===== src/rtl/decoder4_16_seq.sv =====
// Registered 4-to-16 one-hot decoder with valid/ready handshake.
// Define DECODER_SWEEP_EN to build the walking-one SWEEP mode; otherwise the sweep port is ignored.
module decoder4_16_seq #(
    parameter int unsigned SWEEP_DIV = 4
) (
    input  logic        clk,
    input  logic        rst,
    input  logic        in_valid,
    input  logic [3:0]  in_code,
    output logic        in_ready,
    input  logic        sweep,
    output logic [15:0] y,
    output logic [3:0]  y_code,
    output logic        out_valid,
    input  logic        out_ready
);

    localparam logic [1:0] IDLE  = 2'd0;
    localparam logic [1:0] HOLD  = 2'd1;
`ifdef DECODER_SWEEP_EN
    localparam logic [1:0] SWEEP = 2'd2;
    localparam logic [7:0] DIV_LAST = 8'(SWEEP_DIV - 1);

    logic [3:0] idx;
    logic [7:0] div;
    logic [3:0] idx_nxt;

    assign idx_nxt = idx + 4'd1;
`else
    logic sweep_unused;

    assign sweep_unused = sweep | (SWEEP_DIV == 0);
`endif

    logic [1:0] state;
    logic       accept;

    // in_ready is forced low while reset is being sampled so no code is acknowledged then
    always_comb begin
        in_ready = 1'b0;
        if (!rst) begin
            case (state)
                IDLE:    in_ready = 1'b1;
                HOLD:    in_ready = out_ready;
                default: in_ready = 1'b0;
            endcase
        end
    end

    assign accept = in_valid && in_ready;

    always_ff @(posedge clk) begin
        if (rst) begin
            state     <= IDLE;
            y         <= '0;
            y_code    <= '0;
            out_valid <= 1'b0;
`ifdef DECODER_SWEEP_EN
            idx       <= '0;
            div       <= '0;
`endif
        end else begin
            case (state)
                IDLE: begin
`ifdef DECODER_SWEEP_EN
                    if (sweep) begin
                        state     <= SWEEP;
                        y         <= 16'h0001;
                        y_code    <= '0;
                        out_valid <= 1'b1;
                        idx       <= '0;
                        div       <= '0;
                    end else
`endif
                    if (accept) begin
                        state     <= HOLD;
                        y         <= 16'h0001 << in_code;
                        y_code    <= in_code;
                        out_valid <= 1'b1;
                    end
                end
                HOLD: begin
                    if (out_ready) begin
                        if (accept) begin
                            y         <= 16'h0001 << in_code;
                            y_code    <= in_code;
                            out_valid <= 1'b1;
                        end else begin
                            state     <= IDLE;
                            y         <= '0;
                            out_valid <= 1'b0;
                        end
                    end
                end
`ifdef DECODER_SWEEP_EN
                SWEEP: begin
                    if (!sweep) begin
                        state     <= IDLE;
                        y         <= '0;
                        out_valid <= 1'b0;
                        idx       <= '0;
                        div       <= '0;
                    end else if (div == DIV_LAST) begin
                        div    <= '0;
                        idx    <= idx_nxt;
                        y      <= 16'h0001 << idx_nxt;
                        y_code <= idx_nxt;
                    end else begin
                        div <= div + 8'd1;
                    end
                end
`endif
                default: begin
                    state     <= IDLE;
                    y         <= '0;
                    out_valid <= 1'b0;
                end
            endcase
        end
    end

endmodule

===== config.mk =====
export PLATFORM = ihp-sg13g2
export DESIGN_NAME = decoder4_16_seq
export DESIGN_NICKNAME = d
export VERILOG_FILES = /design/src/rtl/decoder4_16_seq.sv
export SDC_FILE = /design/constraint.sdc
export NUM_CORES = 1
export LEC_CHECK = 0
export BUFFER_PORTS_ARGS = -buffer_cell sg13g2_buf_1
export CAP_MARGIN = 20
export CORE_AREA = 18 18 81 84
export CTS_CLUSTER_DIAMETER = 40
export DETAILED_ROUTE_END_ITERATION = 12
export DIE_AREA = 0 0 99 102
export GPL_TIMING_DRIVEN = 0
export PLACE_DENSITY = 0.76
export SYNTH_ARGS = -nofsm -noshare
export SYNTH_HDL_FRONTEND = slang
export SYNTH_SLANG_ARGS = --single-unit
export TNS_END_PERCENT = 20

===== constraint.sdc =====
create_clock -name clk -period 1.4 [get_ports clk]
set_clock_uncertainty 0.05 [all_clocks]
set_input_delay 0.28 -clock clk [delete_from_list [all_inputs] [get_ports clk]]
set_output_delay 0.28 -clock clk [all_outputs]
set_load 0.1 [all_outputs]

==> key figures, run 1 <==
Worst hold path
  • Hold crit path type: in2reg

Global route
  • Largest net degree at the start of global routing: 9
  • First-pass GRT wire length: 6019 microns
  • Vias in the first global route: between 900 and 1000
  • GRT Total Usage: 5.601%
  • Total gr overflow: 0
  • Initial antenna violation count: 0

Synthesis
  • Mapped Area: approximately 0.0019 sq mm
  • Area contributors post-synth: dfrbpq_1, nand3b_1, o21ai_1
  • Mapped Cells: between 90 and 100
  • Top cell type's share of synthesized area: a little under three fifths
  • Yosys top cell by area: dfrbpq_1
  • Synth unique cells: 20
  • Sequential share of the synthesized area: around 57%
  • Ys Warns: 1
  • Avg Cell Area, Syn: 20.23 sq um
  • Post-synthesis register bit count: 22

Detailed routing
  • Post-route ant nets: 0
  • Drt total wl: roughly 3600 microns
  • TritonRoute pass-1 iters: 3
  • Vias/cell: around 5.5
  • DRC Markers: 0
  • Total number of vias: 840
  • DR WL/cell: between 20 and 25 microns
  • Initial DRC Count: 85

Placed design
  • Port Buffer Count: 27
  • Routability congestion estimate: approximately 0.51
  • Cells after DPL: about 150
  • Final HPWL DP: 2879 microns

Worst setup path
  • CP max-delay cell: dfrbpq_1
  • Type of the worst setup path: reg2out
  • Worst path required time: about 1.1 ns
  • Internal reg-to-reg setup slack: roughly 0.31 ns
  • Crit path cell chain: nor2b_2 > nor2_1 > buf_2
  • Crit path DAT: approximately 0.92 ns
  • CP Launch Type: flop
  • Endpoint type of the worst setup path: output pin
  • Largest stage delay, worst path: 0.24 ns
  • Crit Path Max Fanout: 7

Clock network
  • Clock slew at reported path FFs: approximately 0.06 ns
  • H-tree depth: 2
  • CTS Buffer Depth: 2
  • CTS tree: done
  • Num CTS Buffers: 5
  • CTS root buf: buf_2
  • Clock sink total: 22
  • Worst-Skew Late Latency: 0.20 ns

Finish
  • Final Net Count: around 160
  • Layout fillers: approximately 230
  • P&R area growth vs syn: 23.28%
  • Layout cell share with drive strength beyond 1: 9.740%
  • Non-filler cells, final: 154
  • ANT cells: 0

Die
  • I/O pins: 31
  • Initial core utilization: between 40% and 50%
  • # rows: 17
  • Core Region: ~0.004 sq mm
  • Well Taps: 0
  • Die Y: 102 microns
  • Die width: 99 microns
  • DIE AREA: between 0.01 and 0.015 sq mm

Pwr
  • Final Power: 1.214 mW
  • Peak supply drop: 4.413 mV
  • Lkg Pwr: ~110 nW
  • Cell area power density: approximately 520 mW/mm^2

STA
  • Setup Viol. Count Final: 0
  • Hold_ws: about 0.21 ns
  • Worst-Margin Slew: about 0.43 ns
  • Sum of negative setup slack: 0 ns
  • Final hold violations: 0
  • Slew Viols, Final: 0
  • Final Critical Period: 1.247 ns
  • Max Freq: 802.1 MHz
  • Period utilisation layout: between 80 and 90%
  • Worst slew margin: 83.04%
  • Max-fanout violation count: 0
  • RSZ-0062 raised after global routing: false

Flow run
  • Max cap viols: 0

Run status
  • Outcome: completed
==> critical path: cells and delay by family (launching register included) <==
| family | cells | cell delay, ns |
|---|---|---|
| flops | 1 | 0.24 |
| simple gates | 2 | 0.28 |
| buf+inv | 1 | 0.20 |
==> report_power, final <==
group / internal, mW / switching, mW
Clock: 0.0756 / 0.132
Combinational: 0.0477 / 0.0951
Sequential: 0.859 / 0.00523
Total: 0.982 / 0.232
==> stage by stage <==
| stage | setup WS, ns | area (sq um) | utilization (%) |
|---|---|---|---|
| floorplan | 0.1158 | 2054 | - |
| global placement | 0.1819 | 2250 | 56.11 |
| detailed placement | 0.1303 | 2286 | 57.01 |
| CTS | 0.05223 | 2342 | 58.42 |
| global route | 0.05756 | 2344 | 58.46 |
| finish | 0.1533 | 2344 | 58.46 |
==> area by class of cell <==
type | instances | area, sq um | area share, %
inverters | 3 | 18.14 | 0.7740
multi-input cells | 63 | 676.8 | 28.87
clock buffers | 5 | 45.36 | 1.935
flip-flops and latches | 22 | 1078 | 45.98
tie cells | 22 | 159.7 | 6.811
plain buffers | 5 | 121.6 | 5.186
clock inverters | 2 | 10.89 | 0.4644
repair buffers | 32 | 234.1 | 9.985
==> kinds of logic after synthesis <==
| kind of cell | Yosys count | synth area share (%) |
|---|---|---|
| DFF | 22 | 56.68 |
| muxes | 1 | 1.050 |
| buffers and inverters | 8 | 7.347 |
| AOI/OAI and AO/OA | 28 | 13.36 |
| and+or+nand+nor | 34 | 21.18 |
| other | 1 | 0.3817 |
==> cell usage after synthesis <==
cell and n:
inv_1 2, nand3b_1 18, or4_1 2, buf_2 1
nand4_1 2, nand3_1 5, mux2_2 1, nor2_1 1
buf_1 1, nand2b_2 1, a21oi_1 6, o21ai_1 22
buf_4 1, dfrbpq_1 22, nor2b_2 2, buf_16 2
or3_1 1, tiehi 1, inv_2 1, nand2b_1 2
==> layout by cell type (no fill, tap or decap), drive strengths merged <==
cell type  count
buf           42
o21ai         22
dfrbpq        22
tiehi         22
nand3b        18
a21oi          6
nand3          5
inv            5
nand2b         3
nor2b          2
or4            2
nand4          2
nor2           1
or3            1
mux2           1
==> layer usage <==
metal   vias to the layer above  wire (microns)  track usage, %
Metal1                      458               -               -
Metal2                      376            2033           14.76
Metal3                        6            1535           8.287
Metal4                        0              42               0
Metal5                        -               0               0
==> sequential cells by signal, indices dropped and copies added (netlist names) <==
name       flops
y             16
y_code         4
out_valid      1
state          1
==> worst paths after layout <==
kind,from,endpoint,depth (start not counted)
setup / recovery,state[0]$_SDFFE_PP0P_,in_ready,3
hold / removal,in_valid,y_code[3]$_SDFFE_PP0P_,3
setup reg to reg,state[0]$_SDFFE_PP0P_,y[2]$_SDFFE_PP0P_,5
hold reg to reg,y[14]$_SDFFE_PP0P_,y[14]$_SDFFE_PP0P_,2
==> what timing repair did <==
| item | in CTS | in global routing |
|---|---|---|
| setup endpoints to repair | 0 | 1 |
| endpoints found under the hold margin | 0 | 0 |
| setup buffers | 0 | 0 |
| gates resized for setup | 0 | 1 |
| hold buffers | 0 | 0 |
Note: power is estimated with default switching activity, not from simulation.
==> run 2, diff against run 1 <==
--- a/config.mk
+++ b/config.mk
@@ -7,12 +7,13 @@
 export LEC_CHECK = 0
 export BUFFER_PORTS_ARGS = -buffer_cell sg13g2_buf_1
 export CAP_MARGIN = 20
-export CORE_AREA = 18 18 81 84
+export CELL_PAD_IN_SITES_DETAIL_PLACEMENT = 2
+export CELL_PAD_IN_SITES_GLOBAL_PLACEMENT = 2
+export CORE_UTILIZATION = 38
 export CTS_CLUSTER_DIAMETER = 40
 export DETAILED_ROUTE_END_ITERATION = 12
-export DIE_AREA = 0 0 99 102
 export GPL_TIMING_DRIVEN = 0
-export PLACE_DENSITY = 0.76
+export PLACE_DENSITY = 0.86
 export SYNTH_ARGS = -nofsm -noshare
 export SYNTH_HDL_FRONTEND = slang
 export SYNTH_SLANG_ARGS = --single-unit
==> run 2 against run 1 <==
Compared with the run above:
- power grew 6.5%
- non-clock buffer count unchanged
- clock-buffer cell count unchanged
- setup slack worse by 0.070 ns
- cell count unchanged
- register-to-register slack barely moved
- flip-flop and latch count is the same
==> key figures, run 2 (synthesis gave the netlist of run 1 again) <==
Die
  • Initial core utilization: between 30% and 40%
  • Well Taps: 0
  • Die width: about 110 microns
  • Core Region: 0.004768 sq mm
  • Die Y: between 100 and 150 microns
  • I/O pins: 31
  • DIE AREA: ~0.011 sq mm
  • # rows: 18

Worst hold path
  • Hold crit path type: in2reg
  • Min-delay src: rst

Worst setup path
  • CP Launch Point: state[0]$_SDFFE_PP0P_
  • R2r startpoint: state[0]$_SDFFE_PP0P_
  • Worst path required time: roughly 1.1 ns
  • Setup crit end: in_ready
  • Crit Path Max Fanout: 7
  • Crit path DAT: approximately 0.99 ns
  • R2r endpoint: y[5]$_SDFFE_PP0P_
  • Internal reg-to-reg setup slack: roughly 0.3 ns
  • CP Launch Type: flop
  • Type of the worst setup path: reg2out
  • Endpoint type of the worst setup path: output pin
  • R2R depth: 5

Pwr
  • Cell area power density: between 500 and 600 mW/mm^2
  • Gate power share: 11.1%
  • Flop pwr share: between 60% and 70%
  • Int Pwr: roughly 1.0 mW
  • Final Power: between 1 and 1.5 mW
  • Clock share of power: between 20% and 30%
  • Switch share: around a fifth
  • Net Switching: around 0.25 mW
  • Lkg Pwr: around 150 nW
  • Peak supply drop: between 6 and 7 mV

Finish
  • Layout cell share with drive strength beyond 1: under 10%
  • P&R area growth vs syn: 24.62%
  • Number of flip-flops under the largest register name: 16
  • Commonest non-fill, non-tap cell in the layout: buf_1
  • Layout fillers: 327
  • Final Net Count: 163
  • Largest reg by FF count: y
  • Most frequent cells in the layout: buf_1, o21ai_1, dfrbpq_1, tiehi, nand3b_1
  • ANT cells: 0
  • Biggest regs: y x16, y_code x4

STA
  • Max Freq: 759.4 MHz
  • Period utilisation layout: 94.06%
  • Worst-Margin Slew: roughly 0.43 ns
  • Sum of negative setup slack: 0 ns
  • Final WS setup: 0.08311 ns
  • Max-fanout violation count: 0
  • RSZ-0062 raised after global routing: false
  • Slew Viols, Final: 0
  • Worst slew margin: between 80% and 90%
  • Setup Viol. Count Final: 0
  • Final hold violations: 0
  • Final Critical Period: between 1 and 1.5 ns

Detailed routing
  • DR WL/cell: 25.82 microns
  • Post-route ant nets: 0
  • Vias/cell: around 5.4
  • Wire length on Metal4: 0 microns
  • Metal2 WL: ~2300 microns
  • Total number of vias: 832
  • Metal3 wire length: approximately 1700 microns
  • Initial DRC Count: between 40 and 50
  • TritonRoute pass-1 iters: 4
  • DRC Markers: 0
  • Highest metal used: Metal3
  • Drt total wl: around 4000 microns

Clock network
  • Post-CTS setup buffer count: 0
  • CTS Buffer Depth: 2
  • CTS tree: done
  • CTS root buf: buf_4
  • Post-CTS Resized: 0
  • Worst-Skew Late Latency: ~0.19 ns
  • Clock sink total: 22
  • Num CTS Buffers: 5
  • Clock slew at reported path FFs: ~0.040 ns
  • H-tree depth: 2
  • Hold_buf cts: 0

Placed design
  • Port Buffer Count: 27
  • Pre-CTS setup slack: about 0.013 ns
  • Final HPWL DP: 3224 microns
  • Routability congestion estimate: ~0.49

Run status
  • Outcome: completed

Global route
  • Initial antenna violation count: 0
  • First-pass GRT wire length: between 6000 and 7000 microns
  • Vias in the first global route: 972
  • Largest net degree at the start of global routing: 9
  • Total gr overflow: 0
  • GRT Total Usage: approximately 5.6%

Flow run
  • Max cap viols: 0
[run 2: worst min-delay path by stage]
stage,slack [ns],cells past startpoint,to
2_1_floorplan,0.24,1,out_valid$_SDFFE_PP0P_
3_3_place_gp,0.23,2,y[2]$_SDFFE_PP0P_
3_5_place_dp,0.24,2,y[4]$_SDFFE_PP0P_
4_1_cts,0.14,2,y_code[2]$_SDFFE_PP0P_
5_1_grt,0.12,2,y_code[2]$_SDFFE_PP0P_
6_report,0.14,2,y_code[2]$_SDFFE_PP0P_
[run 2: layout make-up]
class	instances	area, sq um	share of cell area, %
sequential	22	1078	45.48
multi-input combinational	63	676.8	28.56
timing repair buffer	32	232.2	9.801
tie	22	159.7	6.738
buffer	5	121.6	5.130
clock buffer	5	72.58	3.063
inverter	3	18.14	0.7657
clock inverter	2	10.89	0.4594
[run 2: per-layer routing]
| layer | global-route usage (%) | up-vias |
|---|---|---|
| Metal1 | - | 457 |
| Metal2 | 14.35 | 375 |
| Metal3 | 8.576 | 0 |
| Metal4 | 0 | 0 |
| Metal5 | 0 | - |
[run 2: critical path, cell delays in order (launching register included)]
cell      delay [ns]
dfrbpq_1        0.23
nor2b_2         0.21
nor2_1          0.06
buf_1           0.30
[run 2: per-stage QoR]
step	instance area [sq um]	instances	util, %	hold WS [ns]
after floorplan	2054	115	-	0.2433
after global placement	2250	142	47.18	0.2301
after detailed placement	2286	147	47.95	0.2357
after CTS	2370	154	49.70	0.1353
after global routing	2370	154	49.70	0.1230
final	2370	154	49.70	0.1388
[run 2: power groups by stage]
stage / clock (mW) / sequential (mW) / combinational [mW]
global route: 0.315 / 0.869 / 0.155
finish: 0.280 / 0.869 / 0.143
global placement: 0 / 0.879 / 0.137
floorplan: 0 / 0.920 / 0.0717
CTS: 0.290 / 0.869 / 0.144
detailed placement: 0 / 0.880 / 0.144
==> run 3, diff against run 2 <==
--- a/config.mk
+++ b/config.mk
@@ -14,6 +14,7 @@
 export DETAILED_ROUTE_END_ITERATION = 12
 export GPL_TIMING_DRIVEN = 0
 export PLACE_DENSITY = 0.86
+export SETUP_SLACK_MARGIN = 0.4
 export SYNTH_ARGS = -nofsm -noshare
 export SYNTH_HDL_FRONTEND = slang
 export SYNTH_SLANG_ARGS = --single-unit
==> run 3 against run 2 <==
Compared with the run above:
- hold slack barely moved
- fmax rose by 23%
- sequential power barely moved
- critical endpoint is now y_code[1]
==> key figures, run 3 (synthesis gave the netlist of run 1 again) <==
Run status
  • Outcome: completed

Placed design
  • Routability congestion estimate: between 0.4 and 0.5
  • Final HPWL DP: roughly 3300 microns
  • Port Buffer Count: 27

Pwr
  • Clock share of power: between 20% and 30%
  • Peak supply drop: between 5 and 6 mV
  • Cell area power density: 530.0 mW/mm^2
  • Lkg Pwr: 149.3 nW
  • Net Switching: 0.2497 mW
  • Int Pwr: 1.058 mW
  • Gate power share: roughly an eighth
  • Flop pwr share: approximately two thirds
  • Switch share: approximately a fifth

Global route
  • Metal3 Use GR: between 8 and 9%
  • GR Layer Usage Metal2: roughly 16%
  • GRT Total Usage: 5.715%
  • Vias in the first global route: slightly below 1000
  • Total gr overflow: 0
  • Initial antenna violation count: 0
  • First-pass GRT wire length: about 6700 microns
  • Largest net degree at the start of global routing: 9
  • Gr busiest metal: Metal2
  • Global routing Metal4 resource utilization: 0%

Detailed routing
  • Vias/cell: 5.335
  • TritonRoute pass-1 iters: 3
  • Wire length on Metal4: 17 microns
  • Metal2 WL: roughly 2400 microns
  • Drt total wl: around 4000 microns
  • Total number of vias: between 800 and 900
  • Post-route ant nets: 0
  • Metal3 wire length: between 1500 and 2000 microns
  • DRC Markers: 0
  • Initial DRC Count: 76
  • DR WL/cell: 26.05 microns

Clock network
  • Hold_buf cts: 0
  • Worst-Skew Late Latency: about 0.19 ns
  • CTS tree: done
  • Num CTS Buffers: 5
  • CTS root buf: buf_4
  • Clock slew at reported path FFs: roughly 0.040 ns
  • CTS Buffer Depth: 2
  • H-tree depth: 2
  • Clock sink total: 22

STA
  • Hold_ws: ~0.14 ns
  • Worst slew margin: about 83%
  • Setup Viol. Count Final: 0
  • Final hold violations: 0
  • Sum of negative setup slack: 0 ns
  • Final Critical Period: 1.073 ns
  • Period utilisation layout: roughly 77%
  • Slew Viols, Final: 0
  • Worst-Margin Slew: 0.4247 ns
  • RSZ-0062 raised after global routing: true
  • Max-fanout violation count: 0
  • Max Freq: between 900 and 1000 MHz

Worst setup path
  • Worst path required time: approximately 1.1 ns
  • Endpoint type of the worst setup path: output pin
  • CP Launch Type: flop
  • Type of the worst setup path: reg2out
  • Buf/Inv on CP: 1
  • Crit path DAT: ~0.74 ns
  • Crit path cell chain: buf_1
  • Crit Path Max Fanout: 2
  • Largest stage delay, worst path: 0.35 ns
  • Cell family with most CP delay: buffers and inverters
  • CP max-delay cell: buf_1

Flow run
  • Max cap viols: 0

Finish
  • Number of flip-flops under the largest register name: 16
  • ANT cells: 0
  • Largest reg by FF count: y
  • P&R area growth vs syn: 29.77%
  • Layout cell share with drive strength beyond 1: roughly a fifth
  • Biggest regs: y x16, y_code x4
  • Final Net Count: roughly 170
  • Most frequent cells in the layout: buf_1, o21ai_1, tiehi, dfrbpq_1, nand3b_1

Die
  • I/O pins: 31
  • Core Region: approximately 0.0048 sq mm
  • DIE AREA: roughly 0.011 sq mm
  • Initial core utilization: between 30% and 40%
  • Well Taps: 0
  • Die width: between 100 and 150 microns
  • Die Y: approximately 110 microns
  • # rows: 18

Worst hold path
  • Hold crit path type: in2reg
[run 3: cell count changes in the layout (fill, tap and decap cells not counted)]
| cell | previous run | this run |
|---|---|---|
| buf_1 | 33 | 22 |
| buf_2 | 1 | 11 |
| buf_4 | 6 | 10 |
| buf_8 | 0 | 1 |
| dfrbpq_1 | 22 | 21 |
| dfrbpq_2 | 0 | 1 |
| nor2_1 | 1 | 0 |
| nor2_2 | 0 | 1 |
[run 3: power groups by stage]
stage                     clock, mW  sequential, mW  combinational, mW
final                         0.281           0.870              0.157
after global routing          0.319           0.870              0.168
after CTS                     0.291           0.870              0.156
after detailed placement          0           0.880              0.145
after global placement            0           0.879              0.138
after floorplan                   0           0.920             0.0722
[run 3: area by class of cell]
| cell class | instances | area [sq um] |
|---|---|---|
| plain buffers | 5 | 121.6 |
| multi-input cells | 63 | 680.4 |
| clock inverters | 2 | 10.89 |
| tie cells | 22 | 159.7 |
| fillers | 321 | 2301 |
| clock buffers | 5 | 72.58 |
| repair buffers | 36 | 324.8 |
| inverters | 3 | 18.14 |
| flip-flops and latches | 22 | 1080 |
[run 3: repair_timing]
action | in CTS | in global routing
gates cloned | 0 | 0
endpoints found under the hold margin | 0 | 0
pin swaps | 3 | 0
setup endpoints to repair | 37 | 37
setup buffers | 4 | 0
gates resized for setup | 11 | 7
[run 3: metal layers]
metal | up-vias | share of wire (%)
Metal1 | 464 | -
Metal5 | - | 0
Metal3 | 2 | 41
Metal4 | 0 | 0.41
Metal2 | 377 | 58
[run 3: metrics by stage]
stage | util [%] | area, sq um | setup slack, ns | std cells | total power, mW
after floorplan | - | 2058 | 0.4002 | 115 | 0.9921
after global placement | 47.26 | 2253 | 0.1930 | 142 | 1.017
after detailed placement | 48.02 | 2290 | 0.003302 | 147 | 1.025
after CTS | 51.48 | 2455 | 0.3087 | 158 | 1.316
after global routing | 51.75 | 2468 | 0.2864 | 158 | 1.357
final | 51.75 | 2468 | 0.3270 | 158 | 1.308
[run 3: final timing paths]
check	start	depth (start not counted)	slack, ns	end
min	rst	2	0.14	y_code[2]$_SDFFE_PP0P_
max	y_code[1]$_SDFFE_PP0P_	1	0.33	y_code[1]
max reg2reg	state[0]$_SDFFE_PP0P_	4	0.39	y[14]$_SDFFE_PP0P_
min reg2reg	y[4]$_SDFFE_PP0P_	2	0.25	y[4]$_SDFFE_PP0P_
